**src/rtl/program_sequencer.sv**
```systemverilog
// program_sequencer: PC, instruction register, two-cycle state flop and end-of-execution halt.
module program_sequencer #(
  parameter int PC_W  = 8,
  parameter int IW    = 8,
  parameter int CNT_W = 16
) (
  input  logic             clk,
  input  logic             rst,
  input  logic             ns,
  input  logic [1:0]       ps,
  input  logic             rom_enable,
  input  logic [IW-1:0]    rom_data,
  input  logic [PC_W-1:0]  target_in,
  input  logic [PC_W-1:0]  jr_addr,
  output logic [PC_W-1:0]  rom_addr,
  output logic [PC_W-1:0]  pc,
  output logic [IW-1:0]    instr,
  output logic             state,
  output logic             ir_valid,
  output logic [PC_W-1:0]  link_pc,
  output logic             halted,
  output logic [CNT_W-1:0] retired
);
  logic [PC_W-1:0] pc_nxt;
  logic            eoe;
  always_comb begin
    pc_nxt = ps == 2'b00 ? pc :
             ps == 2'b01 ? pc + 1'b1 :
             ps == 2'b10 ? target_in : jr_addr;
    eoe    = ps == 2'b00 && !ns && !rom_enable;
  end
  assign rom_addr = pc;
  assign link_pc  = pc;
  always_ff @(posedge clk) begin
    if (rst) begin
      pc       <= '0;
      instr    <= '0;
      state    <= 1'b0;
      ir_valid <= 1'b0;
      halted   <= 1'b0;
      retired  <= '0;
    end else if (!halted) begin
      if (eoe) begin
        halted <= 1'b1;
      end else begin
        state <= ns;
        pc    <= pc_nxt;
        if (rom_enable) begin
          instr    <= rom_data;
          ir_valid <= 1'b1;
          retired  <= &retired ? retired : retired + 1'b1;
        end
      end
    end
  end
endmodule

```
**config.mk**
```make
export PLATFORM = ihp-sg13g2
export DESIGN_NAME = program_sequencer
export DESIGN_NICKNAME = d
export VERILOG_FILES = /design/src/rtl/program_sequencer.sv
export SDC_FILE = /design/constraint.sdc
export NUM_CORES = 1
export LEC_CHECK = 0
export ABC_AREA = 0
export ABC_CLOCK_PERIOD_IN_PS = 1300
export BUFFER_PORTS_ARGS = -buffer_cell sg13g2_buf_2
export CELL_PAD_IN_SITES_DETAIL_PLACEMENT = 0
export CELL_PAD_IN_SITES_GLOBAL_PLACEMENT = 1
export CORE_ASPECT_RATIO = 1.75
export CORE_MARGIN = 20
export CORE_UTILIZATION = 38
export DETAILED_ROUTE_END_ITERATION = 7
export PLACE_DENSITY = 0.89
export SYNTH_ARGS = -nofsm -noshare
export SYNTH_HDL_FRONTEND = slang
export SYNTH_SLANG_ARGS = --single-unit
```
**constraint.sdc**
```tcl
create_clock -name clk -period 1.3 [get_ports clk]
set_input_delay 0.13 -clock clk [delete_from_list [all_inputs] [get_ports clk]]
set_output_delay 0.13 -clock clk [all_outputs]
set_load 0.1 [all_outputs]
```
* Word-level counts from Yosys, hierarchy flattened
Cells that the tools add are included.
** Word-level totals
- Input bits :: 30
- Register bits after elaboration :: 35
** Operators by class
- Equality and inequality tests :: 2
- Multiplexer cells :: 4
- Bitwise logic cells :: 4
- Add/sub/neg operators :: 2
- Reductions and logical operators :: 10
** Operator list (count)
- $add 16x1->16 const B :: 1
- $mux 8 :: 2
- $reduce_and 16->1 :: 1
- $add 8x1->8 const B :: 1
- $reduce_and 3->1 :: 2
- $not 1->1 :: 4
- $reduce_and 4->1 :: 1
- $eq 2x1->1 const B :: 1
- $eq 2x2->1 const B :: 1
- $logic_and 1x1->1 :: 2
- $logic_not 1->1 :: 2
- $logic_not 2->1 :: 1
- $mux 1 :: 2
- $reduce_and 2->1 :: 1

* Logic depth before layout (Yosys ltp)
Gate-level depths: netlist of run 1.
- Word-level depth :: 5
- Gate-level depth with buffers :: 5
- Gate-level depth less buffers :: 4

* Least setup slack after synthesis of run 1
Ideal clock, no wire load.
- Path type :: register to register
- Start point :: register retired[7]
- End point :: register retired[7]
- Stages on the path, launching flop included :: 5
- Required time :: 1.177 ns
- Period minus slack after synthesis :: 1.518 ns
- Arrival time :: 1.395 ns
- Buffers on the path :: 0
- Path slack :: -0.218 ns
- Path through :: dfrbpq_1 > nand4_1 > nor4_2 > nor3_1 > mux2_2
** On the way
- Longest elaborated chain between the ends :: 3
- Elaborated cells on any way between the ends :: 4
- Classes of those cells :: add/sub (1); bitwise (1); reduce/logical (2)
** RTL lines
- start, declared :: line 22 : output logic [CNT_W-1:0] retired
- start signal, assigned :: line 51 : retired <= &retired ? retired : retired + 1'b1;
- branches (longest 3 deep; another with $add 16x1->16)
Several ways; the timed one is not identified.
A chain may end at the register's enable or synchronous reset.

* Final worst setup path of run 1
- Start point :: register retired[2]
- End point :: register retired[7]
The elaborated chain is that of the path after synthesis.

==> results of run 1 <==
## critical path: cells and delay by family, from the launching register on
kind | cells | cell delay, ns
simple gates | 3 | 0.63
flops | 1 | 0.21
mux | 1 | 0.22
## metal layers
metal | part of all wire | vias up | routed length, microns | GRT usage
Metal5 | 0 | - | 0 | 0
Metal4 | 0.018 | 0 | 155 | 0
Metal3 | 0.38 | 24 | 3290 | 0.0848
Metal2 | 0.60 | 885 | 5270 | 0.183
Metal1 | - | 1068 | - | -
## cell type report
| cell class | instances | area share |
|---|---|---|
| clock inverter | 5 | 0.00574 |
| timing repair buffer | 96 | 0.177 |
| clock buffer | 11 | 0.0306 |
| sequential | 35 | 0.366 |
| multi-input combinational | 171 | 0.351 |
| tie | 35 | 0.0535 |
| inverter | 14 | 0.0161 |
## cell families (layout without fill, tap and decap cells)
| logic type | count (synthesis) | in the layout | share of synthesized area |
|---|---|---|---|
| mux | 10 | 10 | 0.0501 |
| buf+inv | 41 | 126 | 0.0744 |
| other cells | 1 | 35 | 0.00198 |
| simple gates | 114 | 114 | 0.282 |
| flops | 35 | 35 | 0.469 |
| compound gates | 47 | 47 | 0.123 |
## through the flow
step	hold WS [ns]	power [W]	setup TNS [ns]	setup slack [ns]	std cells
after detailed placement	0.287	0.00207	0	0.143	351
after CTS	0.0648	0.00263	0	0.118	367
after floorplan	0.236	0.00196	-0.00375	-0.00324	282
final	0.0788	0.00260	0	0.135	367
after global routing	0.0472	0.00271	0	0.0313	367
after global placement	0.280	0.00207	0	0.149	351
## flip-flops by register name, indices dropped and copies added (netlist names)
name      count
halted        1
instr         8
ir_valid      1
link_pc       8
retired      16
state         1
## worst min path at each step
stage | end | cells past startpoint | startpoint
after global placement | ir_valid | 2 | ir_valid
final | instr[7] | 3 | rom_data[7]
after global routing | instr[2] | 3 | rom_data[2]
after floorplan | instr[0] | 2 | rom_data[0]
after CTS | instr[7] | 3 | rom_data[7]
after detailed placement | ir_valid | 2 | ir_valid
## power groups by stage
stage / Combinational [W] / Sequential, W / Clock, W
floorplan: 0.000260 / 0.00170 / 0
global placement: 0.000521 / 0.00155 / 0
detailed placement: 0.000523 / 0.00155 / 0
CTS: 0.000524 / 0.00153 / 0.000569
global route: 0.000550 / 0.00154 / 0.000621
finish: 0.000522 / 0.00153 / 0.000548
## cell usage after synthesis (all sizes together)
library cell and count:
a21oi 24, a221oi 2, nand4 3, and2 3, buf 27, nor3 18
nand2b 6, mux2 10, nand2 30, or4 1, dfrbpq 35, nor4 7
nand3 6, o21ai 15, tiehi 1, nor2b 9, and4 5, or3 2
a21o 2, or2 1, and3 4, inv 14, nor2 19, a22oi 4
==> qor.csv, run 1 <==
stage,metric,value,unit
outcome,outcome,"finished, final reports clean",
logic_synthesis,leading post-synthesis cells by cell area,"dfrbpq_1, nand2_1, a21oi_1",
logic_synthesis,Mapped Area,0.00366,sq mm
sta,min Tclk post-route,1.17,ns
pwr,Net Sw Power,0.000701,W
floorplan,Core Area,0.00922,sq mm
setup_path,Critical Path RT,1.40,ns
logic_synthesis,top-area cell type share of the netlist area,0.469,
pwr,Cell Pwr Density,549,mW/mm^2
logic_synthesis,"Avg Cell Area, Syn",14.8,sq um
global_routing,global-route usage over all layers,0.0643,
setup_path,reg-to-reg endpoint,retired[7],
logic_synthesis,"flops & latches, synth",35,
floorplan,Die Area,0.0194,sq mm
global_routing,pin count of the biggest net entering global routing,9,
setup_path,crit path launch,retired[2],
sta,period utilization,0.896,
pwr,share of power burned in the clock network,0.210,
logic_synthesis,synth unique cells,27,
placement,DP Wirelength,7220,microns
logic_synthesis,Cells after Synth,248,
setup_path,R2R Path Start,retired[2],
layout,"commonest non-fill, non-tap cell in the layout",buf_2,
clock_tree,clock sinks,35,
clock_tree,clock tree from TritonCTS,done,
clock_tree,clk buf depth,2,
global_routing,initial antenna violation count,0,
layout,Final #Nets,392,
layout,ANT cells,0,
run,Max-cap violations,0,
global_routing,vias in the first global route,1984,
global_routing,first-pass GRT wire length,13300,microns
routing,drt first-iter violations,126,
setup_path,WS Path Type,reg -> reg,
global_routing,GRT overflow,0,
sta,unrepaired setup endpoints after global routing,no,
clock_tree,hold buffers post-CTS,0,
routing,Final ANT Viol Nets,0,
layout,Filler Cells Inserted,585,
setup_path,Max stage delay on crit path,0.27,ns
pwr,peak supply drop,0.00299,V
pwr,sequential power share,0.589,
sta,Max Slew Vio Count,0,
layout,Multi-input gate area,0.00167,sq mm
sta,worst slew pin tran,0.286,ns
setup_path,element type at the critical path end,flop,
placement,Area after DPL,0.00457,sq mm
routing,routed vias,1977,
clock_tree,clock-pin slew on the worst setup and hold paths,0.04,ns
routing,drt wl/cell,23.7,microns
clock_tree,CTS root buf,buf_4,
placement,gpl congestion,0.500,
sta,clock skew,0.00803,ns
logic_synthesis,post-synthesis sequential area ratio,0.469,
routing,"wirelength, routed",8710,microns
clock_tree,number of setup buffers added after CTS,0,
layout,Final Util,0.515,
logic_synthesis,Synth warnings,1,
sta,Slew headroom,0.886,
floorplan,DIE WIDTH,114,microns
sta,max-fanout violation count,0,
layout,Final Instance Area,0.00474,sq mm
pwr,Cell Int Power,0.00190,W
layout,register area,0.00173,sq mm
setup_path,cell breakdown of the critical path,nand4_1 > or3_1 > nor3_1 > mux2_2,
floorplan,Initial Util,0.397,
floorplan,Die Y,170,microns
layout,"commonest cells after routing, fill and taps aside","buf_2, tiehi, nand2_1",
routing,Remaining DRCs,0,
clock_tree,cts bufs inserted,9,
sta,final setup fails,0,
setup_path,CP startpoint kind,flop,
setup_path,worst reg-to-reg setup slack,0.13,ns
setup_path,FF-to-FF path depth,4,
sta,hold violation count in the final report,0,
setup_path,"Arr. time, crit path",1.27,ns
layout,P&R area growth vs syn,29.6,%
setup_path,worst setup path end,retired[7],
floorplan,Well Taps,0,
pwr,Sw Ratio,0.269,
hold_path,Hold Path Class,in -> reg,
setup_path,"Max FO, Critical Path",7,
sta,Max Freq,858,MHz
setup_path,slowest CP cell,or3_1,
floorplan,Row Count,33,
layout,layout cell share with drive strength beyond 1,0.281,
clock_tree,Post-CTS Resized,0,
logic_synthesis,Synth area leader,dfrbpq_1,
placement,I/O Buffers,80,
clock_tree,"Clk Latency, worst-skew pair",0.22,ns
pwr,Lkg Pwr,293,nW
routing,first drt pass iteration count,4,
clock_tree,H-Tree Depth,3,
pwr,Comb pwr share,0.201,
floorplan,Ports,81,
routing,via density per instance,5.39,
Note: power is estimated with default switching activity, not from simulation.
==> run 2: changes to the inputs <==
--- a/config.mk
+++ b/config.mk
@@ -8,13 +8,11 @@
 export ABC_AREA = 0
 export ABC_CLOCK_PERIOD_IN_PS = 1300
 export BUFFER_PORTS_ARGS = -buffer_cell sg13g2_buf_2
-export CELL_PAD_IN_SITES_DETAIL_PLACEMENT = 0
-export CELL_PAD_IN_SITES_GLOBAL_PLACEMENT = 1
 export CORE_ASPECT_RATIO = 1.75
 export CORE_MARGIN = 20
-export CORE_UTILIZATION = 38
+export CORE_UTILIZATION = 51
 export DETAILED_ROUTE_END_ITERATION = 7
-export PLACE_DENSITY = 0.89
+export PLACE_DENSITY = 0.9
 export SYNTH_ARGS = -nofsm -noshare
 export SYNTH_HDL_FRONTEND = slang
 export SYNTH_SLANG_ARGS = --single-unit
==> run 2 against run 1 <==
  * Global-route usage rose by 1.4 points
  * Utilization rose by 19 points
  * Largest cell class unchanged
  * Sequential share of layout area fell by 0.070 points
  * Highest routed layer unchanged
  * Largest power group unchanged
  * Sequential power barely moved
  * Clock skew fell by 0.00059 ns
  * Combinational power barely moved
==> qor.csv, run 2 (synthesis results as in run 1) <==
stage,metric,value,unit,change
global_routing,initial antenna violation count,0,,unchanged
layout,Final Instance Area,0.00475,sq mm,was 0.00474 sq mm
clock_tree,clock-pin slew on the worst setup and hold paths,0.04,ns,about the same
pwr,Cell Pwr Density,549,mW/mm^2,about the same
placement,DP Wirelength,7190,microns,was 7220 microns
sta,hold violation count in the final report,0,,unchanged
layout,"commonest non-fill, non-tap cell in the layout",buf_2,,unchanged
floorplan,Ports,81,,unchanged
setup_path,worst reg-to-reg setup slack,0.08,ns,was 0.13 ns
outcome,outcome,"finished, final reports clean",,unchanged
sta,Max Freq,818,MHz,was 858 MHz
layout,Filler Cells Inserted,334,,was 585
clock_tree,H-Tree Depth,3,,unchanged
layout,layout cell share with drive strength beyond 1,0.283,,was 0.281
routing,Final ANT Viol Nets,0,,unchanged
run,Max-cap violations,0,,unchanged
placement,gpl congestion,0.569,,was 0.500
setup_path,reg-to-reg endpoint,retired[11],,was retired[7]
global_routing,pin count of the biggest net entering global routing,9,,unchanged
floorplan,Row Count,28,,was 33
setup_path,CP startpoint kind,flop,,unchanged
pwr,Lkg Pwr,151,nW,was 293 nW
routing,"wirelength, routed",8660,microns,was 8710 microns
layout,P&R area growth vs syn,29.9,%,was 29.6%
sta,final setup fails,0,,unchanged
routing,first drt pass iteration count,4,,unchanged
sta,worst slew pin tran,0.307,ns,was 0.286 ns
routing,via density per instance,5.47,,was 5.39
floorplan,Well Taps,0,,unchanged
routing,drt first-iter violations,119,,was 126
routing,routed vias,2014,,was 1977
floorplan,DIE WIDTH,104,microns,was 114 microns
sta,min Tclk post-route,1.22,ns,was 1.17 ns
hold_path,HP Start,rst,,was rom_data[7]
global_routing,vias in the first global route,1952,,was 1984
floorplan,Die Area,0.0158,sq mm,was 0.0194 sq mm
global_routing,global-route usage over all layers,0.0779,,was 0.0643
clock_tree,hold buffers post-CTS,0,,unchanged
setup_path,element type at the critical path end,flop,,unchanged
setup_path,"Arr. time, crit path",1.34,ns,was 1.27 ns
hold_path,WHS Endpoint,ir_valid,,was instr[7]
layout,max reg flops,16,,unchanged
placement,Area after DPL,0.00458,sq mm,was 0.00457 sq mm
clock_tree,clock tree from TritonCTS,done,,unchanged
layout,"commonest cells after routing, fill and taps aside","buf_2, tiehi, nand2_1",,unchanged
clock_tree,clk buf depth,2,,unchanged
pwr,peak supply drop,0.00553,V,was 0.00299 V
clock_tree,"Clk Latency, worst-skew pair",0.23,ns,was 0.22 ns
clock_tree,number of setup buffers added after CTS,0,,unchanged
clock_tree,clock sinks,35,,unchanged
placement,Setup WS pre-CTS,0.0952,ns,was 0.143 ns
clock_tree,CTS root buf,buf_4,,unchanged
setup_path,R2R Path Start,retired[2],,unchanged
floorplan,Die Y,152,microns,was 170 microns
sta,Slew headroom,0.878,,was 0.886
sta,Setup TNS Final,0,ns,unchanged
sta,clock skew,0.00744,ns,was 0.00803 ns
placement,I/O Buffers,80,,unchanged
hold_path,Hold Path Stages,2,,was 3
sta,period utilization,0.940,,was 0.896
setup_path,Critical Path RT,1.42,ns,was 1.40 ns
floorplan,Core Area,0.00676,sq mm,was 0.00922 sq mm
setup_path,FF-to-FF path depth,4,,unchanged
layout,Final #Nets,393,,was 392
setup_path,"Max FO, Critical Path",7,,unchanged
sta,hold_ws,0.0492,ns,was 0.0788 ns
sta,max-fanout violation count,0,,unchanged
routing,drt wl/cell,23.5,microns,was 23.7 microns
global_routing,first-pass GRT wire length,13200,microns,was 13300 microns
sta,Max Slew Vio Count,0,,unchanged
hold_path,Hold Path Class,in -> reg,,unchanged
global_routing,GRT overflow,0,,unchanged
clock_tree,cts bufs inserted,9,,unchanged
floorplan,Initial Util,0.542,,was 0.397
clock_tree,Post-CTS Resized,0,,unchanged
setup_path,WS Path Type,reg -> reg,,unchanged
sta,unrepaired setup endpoints after global routing,no,,unchanged
routing,Remaining DRCs,0,,unchanged
layout,Reg with most FFs,retired,,unchanged
layout,ANT cells,0,,unchanged
sta,worst setup margin,0.0778,ns,was 0.135 ns
-- run 2: cell types whose count changed in the layout (fill, tap and decap cells not counted) --
cell   before  now
buf_1      18   19
or3_1       1    0
or3_2       1    2
-- run 2: power by group --
group | internal [W] | switching [W]
combinational | 0.000112 | 0.000411
sequential | 0.00151 | 0.0000271
clock | 0.000282 | 0.000268
total | 0.00190 | 0.000707
-- run 2: worst max-delay path: stages, from the launching register on --
cell and delay [ns]:
dfrbpq_2 0.21, nand4_1 0.19, or3_2 0.27, nor4_1 0.23
mux2_1 0.21
-- run 2: routing by layer --
layer / global-route usage / wire length [microns] / vias to the layer above
Metal3: 0.0978 / 3290 / 58
Metal5: 0 / 0 / -
Metal4: 0.00242 / 331 / 0
Metal1: - / - / 1074
Metal2: 0.228 / 5040 / 882
-- run 2: layout make-up --
type / instances / area (sq um) / area share
Multi-Input combinational cell: 171 / 1670 / 0.351
Sequential cell: 35 / 1730 / 0.365
Timing Repair Buffer: 97 / 849 / 0.179
Clock inverter: 5 / 27.2 / 0.00573
Clock buffer: 11 / 145 / 0.0305
Tie cell: 35 / 254 / 0.0534
Inverter: 14 / 76.2 / 0.0160
-- run 2: worst max path at each step --
stage / start / end / slack, ns / depth (start not counted)
after floorplan: retired[2] / retired[12] / -0.003 / 5
after global placement: retired[2] / retired[10] / 0.15 / 4
after detailed placement: retired[2] / retired[11] / 0.1 / 4
after CTS: retired[2] / retired[11] / 0.08 / 4
after global routing: retired[2] / retired[11] / 0.008 / 4
final: retired[2] / retired[11] / 0.08 / 4
-- run 2: metrics by stage --
step	instances	power, W	util
CTS	368	0.00262	0.703
global placement	352	0.00207	0.678
floorplan	282	0.00196	-
finish	368	0.00261	0.704
global route	368	0.00270	0.704
detailed placement	352	0.00207	0.678
==> run 3: changes to the inputs <==
--- a/config.mk
+++ b/config.mk
@@ -13,6 +13,7 @@
 export CORE_UTILIZATION = 51
 export DETAILED_ROUTE_END_ITERATION = 7
 export PLACE_DENSITY = 0.9
+export SETUP_SLACK_MARGIN = 0.2
 export SYNTH_ARGS = -nofsm -noshare
 export SYNTH_HDL_FRONTEND = slang
 export SYNTH_SLANG_ARGS = --single-unit
==> run 3 against run 2 <==
  * Sequential power about the same
  * First-iteration DRC count up 58%
  * Via count up 2.4%
  * Non-clock buffer count up 10
  * Fmax up 9.0%
  * Sequential share of layout area down 0.91 points
  * Utilization up 2.3 points
  * Global-route usage down 0.22 points
  * Clock power down 2%
  * Largest cell class unchanged
==> qor.csv, run 3 (synthesis results as in run 1) <==
stage,metric,value,unit,change
sta,Max Slew Vio Count,0,,unchanged
placement,Cells after DPL,353,,was 352
routing,drt wl/cell,23.3,microns,was 23.5 microns
layout,P&R area growth vs syn,34.1,%,was 29.9%
layout,Final Instance Area,0.00491,sq mm,was 0.00475 sq mm
sta,hold violation count in the final report,0,,unchanged
setup_path,element type at the critical path end,flop,,unchanged
layout,Filler Cells Inserted,321,,was 334
routing,Metal2 wire length,5010,microns,was 5040 microns
setup_path,"Arr. time, crit path",1.23,ns,was 1.34 ns
pwr,Lkg Pwr,144,nW,was 151 nW
layout,Finished Layout Cells,378,,was 368
outcome,outcome,"finished, final reports clean",,unchanged
global_routing,GRT overflow,0,,unchanged
routing,Final ANT Viol Nets,0,,unchanged
floorplan,Core Area,0.00676,sq mm,unchanged
sta,min Tclk post-route,1.12,ns,was 1.22 ns
global_routing,global-route usage over all layers,0.0757,,was 0.0779
floorplan,Die Area,0.0158,sq mm,unchanged
floorplan,Initial Util,0.542,,unchanged
sta,Max Freq,892,MHz,was 818 MHz
sta,worst slew pin tran,0.273,ns,was 0.307 ns
hold_path,Hold Path Class,in -> reg,,unchanged
clock_tree,clock sinks,35,,unchanged
layout,"commonest cells after routing, fill and taps aside","buf_2, tiehi, nand2_1",,unchanged
pwr,peak supply drop,0.00683,V,was 0.00553 V
floorplan,Die Y,152,microns,unchanged
placement,Area after DPL,0.00460,sq mm,was 0.00458 sq mm
setup_path,cell breakdown of the critical path,nand4_1 > or3_2 > nor4_2 > mux2_1,,was nand4_1 > or3_2 > nor4_1 > mux2_1
routing,drt first-iter violations,188,,was 119
setup_path,"Max FO, Critical Path",7,,unchanged
global_routing,initial antenna violation count,0,,unchanged
clock_tree,clock tree from TritonCTS,done,,unchanged
layout,Reg with most FFs,retired,,unchanged
sta,period utilization,0.863,,was 0.940
routing,Metal4 routed WL,368,microns,was 331 microns
routing,Metal3 wire len,3420,microns,was 3290 microns
setup_path,slowest CP cell,or3_2,,unchanged
sta,Setup TNS Final,0,ns,unchanged
run,Max-cap violations,0,,unchanged
setup_path,WS Path Type,reg -> reg,,unchanged
routing,via density per instance,5.46,,was 5.47
clock_tree,clk buf depth,2,,unchanged
layout,ANT cells,0,,unchanged
layout,max reg flops,16,,unchanged
floorplan,DIE WIDTH,104,microns,unchanged
placement,I/O Buffers,80,,unchanged
global_routing,pin count of the biggest net entering global routing,9,,unchanged
routing,"wirelength, routed",8800,microns,was 8660 microns
clock_tree,clock-pin slew on the worst setup and hold paths,0.04,ns,about the same
floorplan,Ports,81,,unchanged
setup_path,CP startpoint kind,flop,,unchanged
global_routing,vias in the first global route,1910,,was 1952
global_routing,first-pass GRT wire length,12800,microns,was 13200 microns
clock_tree,"Clk Latency, worst-skew pair",0.22,ns,was 0.23 ns
clock_tree,H-Tree Depth,3,,unchanged
routing,Remaining DRCs,0,,unchanged
setup_path,critical path's top delay family,simple AND/OR/NAND/NOR gates,,unchanged
routing,first drt pass iteration count,4,,unchanged
sta,clock skew,0.00548,ns,was 0.00744 ns
clock_tree,cts bufs inserted,9,,unchanged
setup_path,Critical Path RT,1.41,ns,was 1.42 ns
layout,Final #Nets,403,,was 393
sta,max-fanout violation count,0,,unchanged
clock_tree,CTS root buf,buf_4,,unchanged
floorplan,Well Taps,0,,unchanged
sta,unrepaired setup endpoints after global routing,yes,,was no
setup_path,Max stage delay on crit path,0.28,ns,was 0.27 ns
sta,Slew headroom,0.891,,was 0.878
setup_path,"Buf+Inv Stages, Crit Path",0,,unchanged
placement,DP Wirelength,7040,microns,was 7190 microns
layout,"commonest non-fill, non-tap cell in the layout",buf_2,,unchanged
sta,hold_ws,0.0768,ns,was 0.0492 ns
pwr,Cell Pwr Density,531,mW/mm^2,was 549 mW/mm^2
placement,gpl congestion,0.577,,was 0.569
layout,layout cell share with drive strength beyond 1,0.315,,was 0.283
floorplan,Row Count,28,,unchanged
routing,routed vias,2063,,was 2014
sta,final setup fails,0,,unchanged
-- run 3: cell types whose count changed in the layout (fill, tap and decap cells not counted) --
cell | previous run | this run
nor3_1 | 18 | 16
nor4_2 | 1 | 5
nor3_2 | 0 | 2
buf_1 | 19 | 26
dfrbpq_1 | 24 | 18
nor4_1 | 6 | 2
buf_2 | 80 | 82
buf_4 | 9 | 10
dfrbpq_2 | 11 | 17
-- run 3: final timing paths --
kind          startpoint           to  slack (ns)  cells after the start
min reg2reg     ir_valid     ir_valid        0.29                      2
max           retired[5]  retired[10]        0.18                      4
min          rom_data[2]     instr[2]        0.08                      3
max reg2reg   retired[5]  retired[10]        0.18                      4
-- run 3: power by group --
part	total (W)	internal [W]	switching (W)
sequential	0.00154	0.00151	0.0000260
clock	0.000537	0.000282	0.000255
combinational	0.000527	0.000113	0.000414
-- run 3: final cells by class --
class | instances | area (sq um) | share of cell area
Clock inverter | 5 | 27.2 | 0.00555
Clock buffer | 11 | 145 | 0.0296
Tie cell | 35 | 254 | 0.0518
Multi-Input combinational cell | 171 | 1730 | 0.352
Sequential cell | 35 | 1750 | 0.356
Timing Repair Buffer | 107 | 933 | 0.190
Inverter | 14 | 76.2 | 0.0155
-- run 3: timing repair --
action                                  4_1_cts  5_1_grt
gates resized for setup                       6        1
pin swaps                                     3        3
setup buffers                                 2        7
hold buffers                                  0        0
endpoints found under the setup margin        8       16
-- run 3: worst reg2reg max path: cells and delay by family (launching register included) --
kind          cells  stage delay, ns
mux               1            0.18
simple gates      3            0.62
flops             1            0.20
-- run 3: layer usage --
metal	part of all wire	GRT usage	vias up
Metal4	0.042	0.00484	0
Metal5	0	0	-
Metal2	0.57	0.216	904
Metal3	0.39	0.0973	65
Metal1	-	-	1094
-- run 3: metrics by stage --
stage	power, W	util	worst slack [ns]
floorplan	0.00196	-	0.00702
global placement	0.00207	0.680	0.145
detailed placement	0.00208	0.680	0.117
CTS	0.00262	0.716	0.201
global route	0.00269	0.726	0.135
finish	0.00260	0.726	0.178
